## src/rtl/trigger_interval_meter.sv

```systemverilog
// ---------------------------------------------------------------------------
// trigger_interval_meter
//   Samples a trigger line, detects rising edges and measures the number of
//   clock cycles between successive edges. Each measured interval is reported
//   with a one-cycle valid strobe. A match strobe accompanies intervals equal
//   to EXPECT. A sticky timeout flags a gap longer than MAX_INTERVAL cycles.
//
// Ports
//   clk        in   system clock, posedge
//   rst        in   asynchronous active-high reset
//   trigger    in   monitored line (level or pulse), synchronous to clk
//   clear      in   synchronous soft clear; returns everything to IDLE/zero
//   interval   out  [WIDTH-1:0] last measured rising-edge spacing
//   valid      out  one-cycle strobe: interval just updated
//   match      out  one-cycle strobe: valid and interval == EXPECT
//   timeout    out  sticky: no edge within MAX_INTERVAL cycles
//   busy       out  state machine is in COUNT
//   edge_count out  [7:0] saturating count of detected rising edges
// ---------------------------------------------------------------------------
module trigger_interval_meter #(
    parameter int WIDTH        = 8,
    parameter int MAX_INTERVAL = 255,
    parameter int EXPECT       = 4
) (
    input  logic             clk,
    input  logic             rst,
    input  logic             trigger,
    input  logic             clear,
    output logic [WIDTH-1:0] interval,
    output logic             valid,
    output logic             match,
    output logic             timeout,
    output logic             busy,
    output logic [7:0]       edge_count
);

    localparam logic [WIDTH-1:0] MAX_W = WIDTH'(MAX_INTERVAL);
    localparam logic [WIDTH-1:0] EXP_W = WIDTH'(EXPECT);
    localparam logic [WIDTH-1:0] ONE_W = WIDTH'(1);

    typedef enum logic [1:0] {
        S_IDLE    = 2'd0,
        S_COUNT   = 2'd1,
        S_TIMEOUT = 2'd2
    } state_t;

    state_t           state_q, state_d;
    logic             prev_q;
    logic [WIDTH-1:0] cnt_q, cnt_d;
    logic [WIDTH-1:0] interval_q, interval_d;
    logic             valid_q, valid_d;
    logic             match_q, match_d;
    logic             timeout_q, timeout_d;
    logic             busy_q, busy_d;
    logic [7:0]       ec_q, ec_d;

    logic edge_det;
    assign edge_det = trigger & ~prev_q;

    always_comb begin
        state_d    = state_q;
        cnt_d      = cnt_q;
        interval_d = interval_q;
        valid_d    = 1'b0;
        match_d    = 1'b0;
        timeout_d  = timeout_q;
        ec_d       = ec_q;

        if (clear) begin
            // An edge coincident with clear is deliberately dropped.
            state_d    = S_IDLE;
            cnt_d      = '0;
            interval_d = '0;
            timeout_d  = 1'b0;
            ec_d       = '0;
        end else begin
            if (edge_det && (ec_q != 8'hFF)) begin
                ec_d = ec_q + 8'd1;
            end

            case (state_q)
                S_IDLE: begin
                    if (edge_det) begin
                        cnt_d   = ONE_W;
                        state_d = S_COUNT;
                    end
                end
                S_COUNT: begin
                    // An edge on the cycle cnt == MAX is still a measurement,
                    // so the edge test comes before the limit test.
                    if (edge_det) begin
                        interval_d = cnt_q;
                        valid_d    = 1'b1;
                        match_d    = (cnt_q == EXP_W);
                        cnt_d      = ONE_W;
                    end else if (cnt_q == MAX_W) begin
                        timeout_d = 1'b1;
                        state_d   = S_TIMEOUT;
                    end else begin
                        cnt_d = cnt_q + ONE_W;
                    end
                end
                S_TIMEOUT: begin
                    // Interval across a timeout is unmeasurable: restart only.
                    if (edge_det) begin
                        cnt_d   = ONE_W;
                        state_d = S_COUNT;
                    end
                end
                default: begin
                    state_d = S_IDLE;
                end
            endcase
        end

        busy_d = (state_d == S_COUNT);
    end

    always_ff @(posedge clk or posedge rst) begin
        if (rst) begin
            state_q    <= S_IDLE;
            prev_q     <= 1'b0;
            cnt_q      <= '0;
            interval_q <= '0;
            valid_q    <= 1'b0;
            match_q    <= 1'b0;
            timeout_q  <= 1'b0;
            busy_q     <= 1'b0;
            ec_q       <= '0;
        end else begin
            state_q    <= state_d;
            prev_q     <= trigger;  // updates during clear too
            cnt_q      <= cnt_d;
            interval_q <= interval_d;
            valid_q    <= valid_d;
            match_q    <= match_d;
            timeout_q  <= timeout_d;
            busy_q     <= busy_d;
            ec_q       <= ec_d;
        end
    end

    assign interval   = interval_q;
    assign valid      = valid_q;
    assign match      = match_q;
    assign timeout    = timeout_q;
    assign busy       = busy_q;
    assign edge_count = ec_q;

endmodule

```

## config.mk

```make
export PLATFORM = asap7
export DESIGN_NAME = trigger_interval_meter
export DESIGN_NICKNAME = d
export VERILOG_FILES = /design/src/rtl/trigger_interval_meter.sv
export SDC_FILE = /design/constraint.sdc
export NUM_CORES = 1
export LEC_CHECK = 0
export BUFFER_PORTS_ARGS = -buffer_cell BUFx2_ASAP7_75t_R
export CAP_MARGIN = 20
export CORE_MARGIN = 1.5
export CORE_UTILIZATION = 38
export CORNER = WC
export CTS_BUF_LIST = BUFx4_ASAP7_75t_R
export DETAILED_ROUTE_END_ITERATION = 10
export PLACE_DENSITY_LB_ADDON = 0.3
export SYNTH_ARGS = -nofsm -noshare
export SYNTH_HDL_FRONTEND = slang
export SYNTH_SLANG_ARGS = --single-unit
export TNS_END_PERCENT = 30
```

## constraint.sdc

```tcl
# times in ps, capacitances in fF
create_clock -name clk -period 475 [get_ports clk]
set_input_delay 71.25 -clock clk [delete_from_list [all_inputs] [get_ports clk]]
set_output_delay 71.25 -clock clk [all_outputs]
set_load 3 [all_outputs]
```

### Yosys cells after proc, flatten, opt, wreduce, memory -nomap -nowiden

Index checks and enable logic that the tools add are counted.

| word-level totals | value |
|---|---|
| register bits | 31 |
| latch bits | 0 |
| RAM bits | 0 |
| ROM bits | 0 |
| bits of input ports | 4 |
| memories kept | 0 |

| cells by class | value |
|---|---|
| $add $sub $neg | 2 |
| multipliers | 0 |
| divide/modulo/power cells | 0 |
| magnitude comparators | 0 |
| equal/unequal tests | 9 |
| shifts and indexed selects | 0 |
| muxes and demuxes | 25 |
| bitwise operators | 2 |
| reduce and logical (&&, ||, !) cells | 11 |

Operator list:

| cell | number |
|---|---|
| $mux W8 | 9 |
| $add A8 B1 Y8 const B | 2 |
| $pmux W8 S2 | 1 |
| $mux W1 | 10 |
| $eq A8 B3 Y1 const B | 1 |
| $eq A8 B8 Y1 const B | 1 |
| $mux W2 | 4 |
| $ne A8 B8 Y1 const B | 1 |
| $reduce_bool A2 Y1 | 4 |
| $reduce_and A3 Y1 | 2 |
| $eq A2 B1 Y1 const B | 2 |
| $ne A4 B4 Y1 const B | 1 |
| $pmux W2 S2 | 1 |
| $ne A3 B1 Y1 const B | 1 |
| $reduce_bool A3 Y1 | 1 |
| $eq A2 B2 Y1 const B | 1 |
| $logic_not A2 Y1 | 1 |
| $ne A2 B2 Y1 const B | 1 |
| $reduce_and A2 Y1 | 1 |
| $reduce_or A2 Y1 | 1 |
| $and A1 B1 Y1 | 1 |
| $logic_and A1 B1 Y1 | 1 |
| $not A1 Y1 | 1 |

### Logic depth before layout (Yosys ltp)

Gate-level depths: netlist of the first run.

| depth | value |
|---|---|
| depth in word-level cells | 6 |
| gate-level depth with buffers | 6 |

### Least setup slack after synthesis of the first run

No wires, ideal clock.

| path | value |
|---|---|
| path kind | flip-flop to flip-flop |
| from | register cnt_q[1] |
| to | register state_q[0] |
| library setup time | 10.6 ps |
| data arrival time | 399.7 ps |
| required time | 464.4 ps |
| path slack | 64.8 ps |
| stages on the path, launching flop included | 7 |
| buffers on the path | 2 |
| period minus slack after synthesis | 410.2 ps |
| path through | DFFASRHQNx1 BUFx6f OR4x2 OR3x2 AO21x1 OA211x2 BUFx6f |

| on the way | value |
|---|---|
| word-level cells in the longest chain between the ends | 5 |

RTL lines:

| element | RTL line | source |
|---|---|---|
| start: declaration | 49 | `logic [WIDTH-1:0] cnt_q, cnt_d;` |
| start signal: assignment | 133 | `cnt_q <= cnt_d;` |
| $eq A8 B8 Y1 | 96 | `end else if (cnt_q == MAX_W) begin` |
| $mux W2 | 96 |  |
| $mux W2 | 91 | `if (edge_det) begin` |
| $pmux W2 S2 | 81 | `case (state_q)` |
| $mux W2 | 69 | `if (clear) begin` |
| end signal: assignment | 131 | `state_q <= state_d;` |
| end: declaration | 47 | `state_t state_q, state_d;` |

No other way between the ends.
A chain may end at the register's enable or synchronous reset.

### Worst setup path after layout of the first run

| path | value |
|---|---|
| from | register state_q[0] |
| to | register cnt_q[6] |

| on the way | value |
|---|---|
| word-level cells in the longest chain between the ends | 4 |

RTL lines:

| element | RTL line |
|---|---|
| $eq A2 B2 Y1 / $logic_not A2 Y1 (equally long branches) | 81 |
| $reduce_or A2 Y1 (no source line) | n/a |
| $ne A3 B1 Y1 (no source line), or another cell as far along | n/a |
| $reduce_and A3 Y1 (no source line) / $mux W8 (equally long branches) | n/a |

Several ways; a longest one is shown, not always the timed one.

==> reports/qor.log, run 1 <==
[floorplan] initial core utilization 0.399
[setup_path] peak fanout along the critical path 11
[clock_network] CTS resizes 0
[setup_path] number of buffer and inverter stages on the critical path 1
[pwr] clock power share 0.417
[logic_synthesis] area share of the largest cell type after synthesis 0.479
[hold_path] number of cells on the worst hold path 2
[clock_network] Post-CTS Repair Setup Buffers 0
[grt] global-route wire length before repair 702 um
[clock_network] number of CTS-inserted buffers 5
[place] count of input and output buffers 23
[setup_path] critical path data required time 524 ps
[setup_path] critical path capture point type flip-flop
[floorplan] Die Outline Area 119 um2
[final_layout] post-route cell area 28.8 um2
[logic_synthesis] post-synthesis sequential area ratio 0.479
[floorplan] core area 59.6 um2
[final_layout] fraction of final layout cells sized beyond drive strength 1 0.305
[setup_path] Reg2Reg Depth 4
[grt] number of global-route vias before repair 1481
[routing] number of DRC violations after detailed-routing iteration 0 47
[logic_synthesis] largest cells by area after synthesis DFFASRHQNx1_ASAP7_75t_R, INVx1_ASAP7_75t_R, OAI22x1_ASAP7_75t_R, OA211x2_ASAP7_75t_R, AND2x2_ASAP7_75t_R
[pwr] Sequential Power Share 0.424
[pwr] power density relative to cell area 2910 mW/mm2
[place] Placed Cells incl. Taps 271
[place] HPWL after detailed placement 314 um
[sta] Final Max Slew Viols 0
[clock_network] number of levels the H-tree was split into 2
[hold_path] end of the worst hold path prev_q
[final_layout] diode count 0
[setup_path] critical register-to-register path startpoint state_q[0]
[clock_network] Clock Tree Root BUFx4_ASAP7_75t_R
[final_layout] area growth from synthesis to layout 21.0%
[pwr] Sw Pwr 0.0287 mW
[pwr] fraction of power spent switching nets 0.343
[sta] TNS Setup 0 ps
[routing] Via density 5.92
[sta] fraction of the cycle the final worst path needs 0.821
[grt] largest net degree at the start of global routing 31
[routing] detailed-router iteration count before antenna repair 2
[pwr] Internal Pwr Total 0.0547 mW
[setup_path] WP data arrival 439 ps
[final_layout] layout net count 227
[final_layout] Filler cells 310
[logic_synthesis] Synth cell types 32
[pwr] worst vdd ir 0.854 mV
[floorplan] Die X-Extent 10.9 um
[routing] routed len/inst 1.53 um
[floorplan] chip height 10.9 um
[hold_path] startpoint of the worst hold path trigger
[sta] RSZ-0062 raised after global routing false
[sta] minimum clock period 390 ps
[pwr] P_leak 288 nW
[setup_path] flop-to-flop setup slack 85 ps
[clock_network] source-to-sink clock delay at the later pin of the worst-skew pair 76 ps
[setup_path] Crit path largest cell delay 129 ps
[routing] via total after detailed routing 1651
[clock_network] buffers from clock root to sink, at most 2
[clock_network] number of sinks driven by the clock tree 30
[outcome] run status finished, final reports clean
[setup_path] CP max stage cell DFFASRHQNx1_ASAP7_75t_R
[pwr] part of the total power dissipated in combinational logic 0.159
[logic_synthesis] netlist area before placement 23.8 um2
[routing] total M4 wirelength after detailed routing 31 um
[sta] Setup Skew 4.57 ps
[setup_path] element type at the critical path start flip-flop
[final_layout] multi-input gate area in the final layout 9.99 um2
[sta] f_max 2560 MHz
[place] weighted congestion at the end of routability-driven global placement 0.497
[logic_synthesis] synthesized netlist cell count 164
[sta] hold violation total from the final report 0
[hold_path] HP Class in -> reg
[setup_path] critical path type reg -> reg
[floorplan] Ports 24
[final_layout] storage element area 11.4 um2
[routing] Post-Route WL 426 um
[setup_path] cell family contributing the most delay on the critical path simple AND/OR/NAND/NOR gates
[logic_synthesis] count of warnings emitted by yosys 1
[routing] wire length on M2 180 um
[grt] global router's overall resource usage 0.0447
[logic_synthesis] Yosys top cell by area DFFASRHQNx1_ASAP7_75t_R
[clock_network] TritonCTS clock tree done
[sta] pin slew with the least headroom to its limit 200 ps
[sta] worst slew margin relative to its limit 0.375
[final_layout] Non-Filler Instances 279
[setup_path] CP cell instances INVx3 -> AND4x1 -> AND5x1 -> AO211x2
[floorplan] cell row count 28
[routing] count of antenna-violating nets left after detailed routing 0
[run] count of max-cap constraint violations 0
[logic_synthesis] synthesized area divided by synthesized cell count 0.145 um2
[logic_synthesis] count of state elements after synthesis 30
[clock_network] Worst-path clk slew 28 ps
[clock_network] Post-CTS Hold Buffers 0
[place] cell area after placement 28.1 um2
[grt] GRT overflow 0
[setup_path] Critical R2R Capture cnt_q[6]
[routing] M3 wire len 200 um
[routing] number of DRC violations after detailed routing 0
[sta] Setup violations, final 0
area by class of cell:
cell class | count | share of cell area
Sequential cell | 30 | 0.395
Inverter | 35 | 0.0547
Timing Repair Buffer | 31 | 0.0786
Clock inverter | 2 | 0.00405
Tie cell | 30 | 0.0456
Tap cell | 56 | 0.0568
Clock buffer | 5 | 0.0177
Multi-Input combinational cell | 90 | 0.347
power groups by stage:
stage	Combinational, mW	Sequential [mW]	Clock [mW]
6_report	0.0133	0.0355	0.0349
2_1_floorplan	0.0120	0.0363	0
4_1_cts	0.0132	0.0355	0.0355
3_5_place_dp	0.0132	0.0364	0
3_3_place_gp	0.0133	0.0364	0
5_1_grt	0.0142	0.0355	0.0374
worst max-delay path by stage:
stage / startpoint / endpoint / cells after the start
floorplan: cnt_q[1] / state_q[0] / 6
global placement: state_q[0] / cnt_q[6] / 4
finish: state_q[0] / cnt_q[6] / 4
detailed placement: state_q[0] / cnt_q[6] / 4
global route: cnt_q[3] / cnt_q[5] / 4
CTS: cnt_q[3] / cnt_q[5] / 4
per-layer routing:
layer  global-route usage  vias to the layer above  part of all wire
M5                 0.0165                        0             0.031
M7                      0                        -                 0
M3                 0.0800                       79              0.47
M4                 0.0166                       17             0.073
M6                      0                        0                 0
M1                      -                      646                 -
M2                  0.106                      909              0.42
synthesized netlist by cell type:
| library cell | instances |
|---|---|
| XNOR2x2_ASAP7_75t_R | 2 |
| AO221x1_ASAP7_75t_R | 2 |
| OR4x1_ASAP7_75t_R | 6 |
| INVx3_ASAP7_75t_R | 1 |
| OAI22x1_ASAP7_75t_R | 8 |
| AO21x1_ASAP7_75t_R | 5 |
| NOR2x1_ASAP7_75t_R | 8 |
| INVx1_ASAP7_75t_R | 34 |
| NAND2x1_ASAP7_75t_R | 3 |
| OA21x2_ASAP7_75t_R | 2 |
| OR5x1_ASAP7_75t_R | 1 |
| BUFx2_ASAP7_75t_R | 5 |
| OR3x1_ASAP7_75t_R | 6 |
| AOI22x1_ASAP7_75t_R | 1 |
| AND3x1_ASAP7_75t_R | 7 |
| OAI21x1_ASAP7_75t_R | 3 |
| AO211x2_ASAP7_75t_R | 2 |
| OA211x2_ASAP7_75t_R | 7 |
| OR2x2_ASAP7_75t_R | 1 |
| OR4x2_ASAP7_75t_R | 2 |
| BUFx6f_ASAP7_75t_R | 3 |
| TIEHIx1_ASAP7_75t_R | 1 |
| AND4x2_ASAP7_75t_R | 1 |
| DFFASRHQNx1_ASAP7_75t_R | 30 |
| AND2x2_ASAP7_75t_R | 9 |
| AOI21x1_ASAP7_75t_R | 1 |
| NOR3x1_ASAP7_75t_R | 2 |
| AND5x1_ASAP7_75t_R | 1 |
| OR3x2_ASAP7_75t_R | 1 |
| AND4x1_ASAP7_75t_R | 7 |
| AO22x1_ASAP7_75t_R | 1 |
| OA221x2_ASAP7_75t_R | 1 |
registers in the layout, summed over array words and instances (netlist names):
register / cells
match: 1
edge_count: 8
interval: 8
valid: 1
timeout: 1
cnt_q: 8
state_q: 2
prev_q: 1
logic make-up after synthesis:
| kind of cell | share of synthesized area |
|---|---|
| buf+inv | 0.0994 |
| simple gates | 0.223 |
| xor+xnor | 0.0135 |
| other cells | 0.00184 |
| flops | 0.479 |
| compound gates | 0.183 |
stage by stage:
stage | hold slack (ps) | total power, mW | setup slack, ps | utilization
6_report | 27.4 | 0.0837 | 85.0 | 0.483
5_1_grt | 26.3 | 0.0872 | 73.9 | 0.483
4_1_cts | 0.284 | 0.0843 | 85.8 | 0.481
3_5_place_dp | 83.2 | 0.0497 | 86.5 | 0.471
3_3_place_gp | 83.2 | 0.0497 | 84.0 | 0.471
2_1_floorplan | 52.4 | 0.0483 | 64.8 | -
cell usage in the layout (no fill, tap or decap), types with 3 or more instances in the layout:
master                   count
AND2x2_ASAP7_75t_R           9
AND3x1_ASAP7_75t_R           7
AND4x1_ASAP7_75t_R           7
AO21x1_ASAP7_75t_R           5
BUFx2_ASAP7_75t_R           31
BUFx4_ASAP7_75t_R            5
DFFASRHQNx1_ASAP7_75t_R     30
INVx1_ASAP7_75t_R           33
INVx2_ASAP7_75t_R            3
NAND2x1_ASAP7_75t_R          3
NOR2x1_ASAP7_75t_R           8
OA211x2_ASAP7_75t_R          7
OAI21x1_ASAP7_75t_R          3
OAI22x1_ASAP7_75t_R          8
OR3x1_ASAP7_75t_R            6
OR4x1_ASAP7_75t_R            6
TIEHIx1_ASAP7_75t_R         30
(Power assumes the default switching activity.)
==> run 2: changes to the inputs <==
--- a/config.mk
+++ b/config.mk
@@ -5,6 +5,7 @@
 export SDC_FILE = /design/constraint.sdc
 export NUM_CORES = 1
 export LEC_CHECK = 0
+export ABC_AREA = 1
 export BUFFER_PORTS_ARGS = -buffer_cell BUFx2_ASAP7_75t_R
 export CAP_MARGIN = 20
 export CORE_MARGIN = 1.5
==> constraint.sdc (replaced) <==
# times in ps, capacitances in fF
create_clock -name clk -period 390 [get_ports clk]
set_input_delay 58.5 -clock clk [delete_from_list [all_inputs] [get_ports clk]]
set_output_delay 58.5 -clock clk [all_outputs]
set_load 3 [all_outputs]
==> reports/qor.log, run 2 <==
[floorplan] chip height 11.3 um
[setup_path] Crit path largest cell delay 101 ps
[final_layout] most frequent cells in the layout BUFx2_ASAP7_75t_R, INVx1_ASAP7_75t_R, DFFASRHQNx1_ASAP7_75t_R, TIEHIx1_ASAP7_75t_R, OAI21x1_ASAP7_75t_R
[grt] number of global-route vias before repair 1654
[setup_path] WP data arrival 303 ps
[sta] pin slew with the least headroom to its limit 201 ps
[logic_synthesis] post-synthesis sequential area ratio 0.438
[routing] number of DRC violations after detailed-routing iteration 0 17
[sta] worst slew margin relative to its limit 0.372
[clock_network] Post-CTS Repair Setup Buffers 0
[hold_path] HP Class in -> reg
[place] HPWL after detailed placement 351 um
[grt] global router's overall resource usage 0.0453
[setup_path] critical path data required time 332 ps
[final_layout] Non-Filler Instances 313
[floorplan] cell row count 30
[routing] M3 wire len 217 um
[routing] Via density 5.55
[routing] via total after detailed routing 1736
[floorplan] Die Outline Area 127 um2
[floorplan] core area 66.5 um2
[grt] largest net degree at the start of global routing 31
[pwr] Internal Pwr Total 0.0692 mW
[setup_path] critical path type reg -> out
[grt] global-route wire length before repair 731 um
[pwr] overall power 0.109 mW
[clock_network] number of CTS-inserted buffers 5
[logic_synthesis] largest cells by area after synthesis DFFASRHQNx1_ASAP7_75t_R, OAI21x1_ASAP7_75t_R, INVx1_ASAP7_75t_R, NOR2x1_ASAP7_75t_R, NAND2x1_ASAP7_75t_R
[logic_synthesis] library cell with the highest instance count after synthesis INVx1_ASAP7_75t_R
[pwr] part of the total power dissipated in combinational logic 0.188
[logic_synthesis] netlist area before placement 26.0 um2
[sta] Setup Skew 4.10 ps
[setup_path] CP max stage cell DFFASRHQNx1_ASAP7_75t_R
[setup_path] CP cell instances BUFx2 -> INVx1 -> BUFx2
[pwr] Sequential Power Share 0.403
[final_layout] fraction of final layout cells sized beyond drive strength 1 0.273
[pwr] fraction of power spent switching nets 0.365
[place] Placed Cells incl. Taps 304
[final_layout] Filler cells 366
[place] count of input and output buffers 23
[pwr] P_leak 319 nW
[routing] total M4 wirelength after detailed routing 26 um
[floorplan] Die X-Extent 11.3 um
[logic_synthesis] count of state elements after synthesis 30
[routing] detailed-router iteration count before antenna repair 2
[routing] Post-Route WL 442 um
[pwr] Sw Pwr 0.0399 mW
[clock_network] Worst-path clk slew 31 ps
[sta] Final Max Slew Viols 0
[setup_path] critical path capture point type primary output
[sta] TNS Setup 0 ps
[logic_synthesis] synthesized area divided by synthesized cell count 0.137 um2
[sta] fraction of the cycle the final worst path needs 0.927
[final_layout] layout net count 256
[routing] routed len/inst 1.41 um
[routing] number of DRC violations after detailed routing 0
[logic_synthesis] Yosys top cell by area DFFASRHQNx1_ASAP7_75t_R
[logic_synthesis] share of synthesized flip-flops with an asynchronous set or reset 1.00
[logic_synthesis] synthesized netlist cell count 190
[clock_network] CTS resizes 0
[pwr] power density relative to cell area 3480 mW/mm2
[clock_network] number of sinks driven by the clock tree 30
[clock_network] Clock Tree Root BUFx4_ASAP7_75t_R
[setup_path] element type at the critical path start flip-flop
[place] weighted congestion at the end of routability-driven global placement 0.527
[pwr] clock power share 0.410
[routing] max layer used M5
[final_layout] area growth from synthesis to layout 21.1%
[pwr] worst vdd ir 1.19 mV
[setup_path] peak fanout along the critical path 4
[clock_network] buffers from clock root to sink, at most 2
[sta] minimum clock period 361 ps
[routing] count of antenna-violating nets left after detailed routing 0
[logic_synthesis] Synth cell types 26
[floorplan] initial core utilization 0.390
[sta] f_max 2770 MHz
[clock_network] TritonCTS clock tree done
[logic_synthesis] count of warnings emitted by yosys 1
[logic_synthesis] most instantiated flip-flop cell in the synthesis netlist DFFASRHQNx1_ASAP7_75t_R
[clock_network] source-to-sink clock delay at the later pin of the worst-skew pair 77 ps
[logic_synthesis] area share of the largest cell type after synthesis 0.438
[floorplan] Ports 24
[final_layout] diode count 0
[sta] Setup violations, final 0
[logic_synthesis] commonest cells in the netlist INVx1_ASAP7_75t_R, DFFASRHQNx1_ASAP7_75t_R, OAI21x1_ASAP7_75t_R
[outcome] run status finished, final reports clean
[setup_path] Most common cell on crit path BUFx2_ASAP7_75t_R
[sta] hold violation total from the final report 0
[final_layout] most common cell after layout, fill and taps aside BUFx2_ASAP7_75t_R
[grt] GRT overflow 0
[clock_network] number of levels the H-tree was split into 2
[routing] wire length on M2 178 um
[run] count of max-cap constraint violations 0
[sta] RSZ-0062 raised after global routing false
## run 2: cell families after synthesis
family / Yosys count / synth area share
buf+inv: 53 / 0.111
flops: 30 / 0.438
compound gates: 46 / 0.201
simple gates: 56 / 0.224
other cells: 1 / 0.00169
xor+xnor: 4 / 0.0247
## run 2: worst max-delay path: cells and delay by family (launching register included)
| family | cells | cell delay [ps] |
|---|---|---|
| buf+inv | 3 | 124 |
| flops | 1 | 101 |
## run 2: cell type report
type / instances / area, um2 / area share
sequential: 30 / 11.4 / 0.362
timing repair buffer: 39 / 2.84 / 0.0904
tap: 60 / 1.75 / 0.0557
clock buffer: 5 / 0.510 / 0.0162
tie: 30 / 1.31 / 0.0417
clock inverter: 3 / 0.190 / 0.00603
inverter: 40 / 1.81 / 0.0575
multi-input combinational: 106 / 11.6 / 0.371
## run 2: layer usage
| layer | global-route usage | vias to the layer above |
|---|---|---|
| M7 | 0 | - |
| M1 | - | 690 |
| M4 | 0.0170 | 21 |
| M6 | 0 | 0 |
| M3 | 0.0933 | 70 |
| M2 | 0.0923 | 955 |
| M5 | 0.0179 | 0 |
## run 2: final timing paths
path | cells after the start | end | from | slack, ps
hold / removal | 2 | prev_q | trigger | 14
max in group asynchronous | 2 | state_q[1] | rst | 316
setup reg to reg | 6 | cnt_q[0] | cnt_q[3] | 37
min in group asynchronous | 2 | interval[4] | rst | 28
setup / recovery | 3 | edge_count[0] | edge_count[0] | 29
hold reg to reg | 1 | cnt_q[2] | cnt_q[2] | 91
## run 2: power by group through the flow
| stage | clock (mW) | sequential (mW) | combinational, mW |
|---|---|---|---|
| detailed placement | 0 | 0.0453 | 0.0205 |
| floorplan | 0 | 0.0457 | 0.0158 |
| global placement | 0 | 0.0452 | 0.0205 |
| CTS | 0.0458 | 0.0441 | 0.0207 |
| finish | 0.0448 | 0.0441 | 0.0205 |
| global route | 0.0478 | 0.0442 | 0.0219 |
## run 2: metrics by stage
step / util / instance area (um2) / setup slack (ps) / hold slack (ps)
floorplan: - / 27.2 / 23.0 / 39.6
global placement: 0.461 / 30.7 / 40.9 / 74.0
detailed placement: 0.461 / 30.7 / 32.5 / 74.3
CTS: 0.473 / 31.4 / 26.9 / 13.0
global route: 0.473 / 31.4 / 15.6 / 12.1
finish: 0.473 / 31.4 / 28.6 / 14.4
## run 2: timing repair
item	in CTS	in global routing
hold buffers	1	0
hold endpoints to repair	1	0
setup endpoints to repair	0	0
==> run 3: changes to the inputs <==
--- a/config.mk
+++ b/config.mk
@@ -5,7 +5,7 @@
 export SDC_FILE = /design/constraint.sdc
 export NUM_CORES = 1
 export LEC_CHECK = 0
-export ABC_AREA = 1
+export ABC_AREA = 0
 export BUFFER_PORTS_ARGS = -buffer_cell BUFx2_ASAP7_75t_R
 export CAP_MARGIN = 20
 export CORE_MARGIN = 1.5
@@ -13,6 +13,7 @@
 export CORNER = WC
 export CTS_BUF_LIST = BUFx4_ASAP7_75t_R
 export DETAILED_ROUTE_END_ITERATION = 10
+export GPL_ROUTABILITY_DRIVEN = 0
 export PLACE_DENSITY_LB_ADDON = 0.3
 export SYNTH_ARGS = -nofsm -noshare
 export SYNTH_HDL_FRONTEND = slang
==> reports/qor.log, run 3 (synthesized netlist as in run 1, its figures left out) <==
[sta] Setup violations, final 0
[setup_path] Crit. Startpoint state_q[0]
[setup_path] number of buffer and inverter stages on the critical path 2
[setup_path] critical path capture point type flip-flop
[final_layout] most frequent cells in the layout BUFx2_ASAP7_75t_R, INVx1_ASAP7_75t_R, DFFASRHQNx1_ASAP7_75t_R, TIEHIx1_ASAP7_75t_R, AND2x2_ASAP7_75t_R
[clock_network] Clock Tree Root BUFx4_ASAP7_75t_R
[hold_path] startpoint of the worst hold path trigger
[grt] GRT overflow 0
[sta] Final Max Slew Viols 0
[setup_path] peak fanout along the critical path 8
[clock_network] Post-CTS Repair Setup Buffers 0
[setup_path] critical register-to-register path startpoint state_q[0]
[setup_path] CP cell instances INVx3 -> AND4x1 -> BUFx2 -> OA211x2 -> OR3x1
[setup_path] Crit path largest cell delay 129 ps
[grt] global-route wire length before repair 745 um
[place] cell area after placement 29.2 um2
[setup_path] critical path data required time 437 ps
[sta] minimum clock period 379 ps
[sta] RSZ-0062 raised after global routing false
[setup_path] critical path type reg -> reg
[clock_network] Worst-path clk slew 28 ps
[setup_path] cell family contributing the most delay on the critical path flip-flops
[setup_path] CP max stage cell DFFASRHQNx1_ASAP7_75t_R
[run] count of max-cap constraint violations 0
[floorplan] Die X-Extent 10.9 um
[sta] Setup Skew 3.90 ps
[sta] f_max 2640 MHz
[routing] number of DRC violations after detailed routing 0
[floorplan] initial core utilization 0.399
[clock_network] Post-CTS Hold Buffers 1
[final_layout] diode count 0
[routing] Via density 5.79
[clock_network] TritonCTS clock tree done
[pwr] power density relative to cell area 3390 mW/mm2
[pwr] worst vdd ir 0.935 mV
[sta] fraction of the cycle the final worst path needs 0.973
[routing] number of DRC violations after detailed-routing iteration 0 50
[clock_network] buffers from clock root to sink, at most 2
[sta] worst-case hold slack 13.8 ps
[pwr] overall power 0.101 mW
[routing] via total after detailed routing 1701
[final_layout] area growth from synthesis to layout 25.7%
[final_layout] layout net count 243
[place] count of input and output buffers 23
[setup_path] element type at the critical path start flip-flop
[setup_path] WP data arrival 427 ps
[sta] pin slew with the least headroom to its limit 200 ps
[sta] TNS Setup 0 ps
[clock_network] number of sinks driven by the clock tree 30
[pwr] P_leak 311 nW
[sta] worst slew margin relative to its limit 0.375
[grt] number of global-route vias before repair 1607
[floorplan] Ports 24
[floorplan] cell row count 28
[grt] global router's overall resource usage 0.0475
[final_layout] most common cell after layout, fill and taps aside BUFx2_ASAP7_75t_R
[clock_network] number of CTS-inserted buffers 5
[place] HPWL after detailed placement 340 um
[floorplan] chip height 10.9 um
[outcome] run status finished, final reports clean
[sta] hold violation total from the final report 0
[final_layout] fraction of final layout cells sized beyond drive strength 1 0.349
[routing] count of antenna-violating nets left after detailed routing 0
[routing] routed len/inst 1.50 um
[floorplan] Die Outline Area 119 um2
[hold_path] HP Class in -> reg
[clock_network] CTS resizes 0
[clock_network] source-to-sink clock delay at the later pin of the worst-skew pair 76 ps
[grt] largest net degree at the start of global routing 31
[final_layout] post-route cell area 29.9 um2
[routing] detailed-router iteration count before antenna repair 4
[floorplan] core area 59.6 um2
[clock_network] number of levels the H-tree was split into 2
[routing] Post-Route WL 441 um
## run 3: worst reg2reg max path, stage by stage (launching register included)
cell and delay (ps):
DFFASRHQNx1_ASAP7_75t_R 129, INVx3_ASAP7_75t_R 31, AND4x1_ASAP7_75t_R 78, BUFx2_ASAP7_75t_R 49, OA211x2_ASAP7_75t_R 40, OR3x1_ASAP7_75t_R 24
## run 3: report_power, final
group          switching (mW)  leakage [nW]  total (mW)  internal, mW
clock                  0.0223          8.96      0.0409        0.0186
combinational          0.0109           246      0.0173       0.00615
sequential           0.000913          55.9      0.0430        0.0421
## run 3: final cells by class
| type | count | area (um2) |
|---|---|---|
| fillers | 307 | 29.7 |
| clock inverters | 1 | 0.0583 |
| multi-input cells | 90 | 9.99 |
| repair buffers | 47 | 3.43 |
| inverters | 35 | 1.57 |
| well taps | 56 | 1.63 |
| tie cells | 30 | 1.31 |
| flip-flops and latches | 30 | 11.4 |
| clock buffers | 5 | 0.510 |
## run 3: final timing paths
kind,endpoint,slack [ps],depth (start not counted)
max,cnt_q[1],11,5
min,prev_q,14,2
max reg2reg,cnt_q[1],11,5
min reg2reg,interval[3],83,1
max in group asynchronous,interval[4],316,2
min in group asynchronous,edge_count[3],32,2
## run 3: metal layers
| layer | wire [um] | part of all wire | up-vias | GRT usage |
|---|---|---|---|---|
| M7 | 0 | 0 | - | 0 |
| M6 | 0 | 0 | 0 | 0 |
| M5 | 11 | 0.025 | 0 | 0.0148 |
| M4 | 34 | 0.077 | 17 | 0.0203 |
| M3 | 206 | 0.47 | 87 | 0.0896 |
| M2 | 187 | 0.42 | 920 | 0.107 |
| M1 | - | - | 677 | - |
## run 3: through the flow
step / setup slack [ps] / utilization / std cells
after floorplan: -19.3 / - / 193
after global placement: 21.8 / 0.490 / 287
after detailed placement: 18.0 / 0.490 / 287
after CTS: 12.6 / 0.501 / 294
after global routing: 0.511 / 0.501 / 294
final: 10.6 / 0.501 / 294
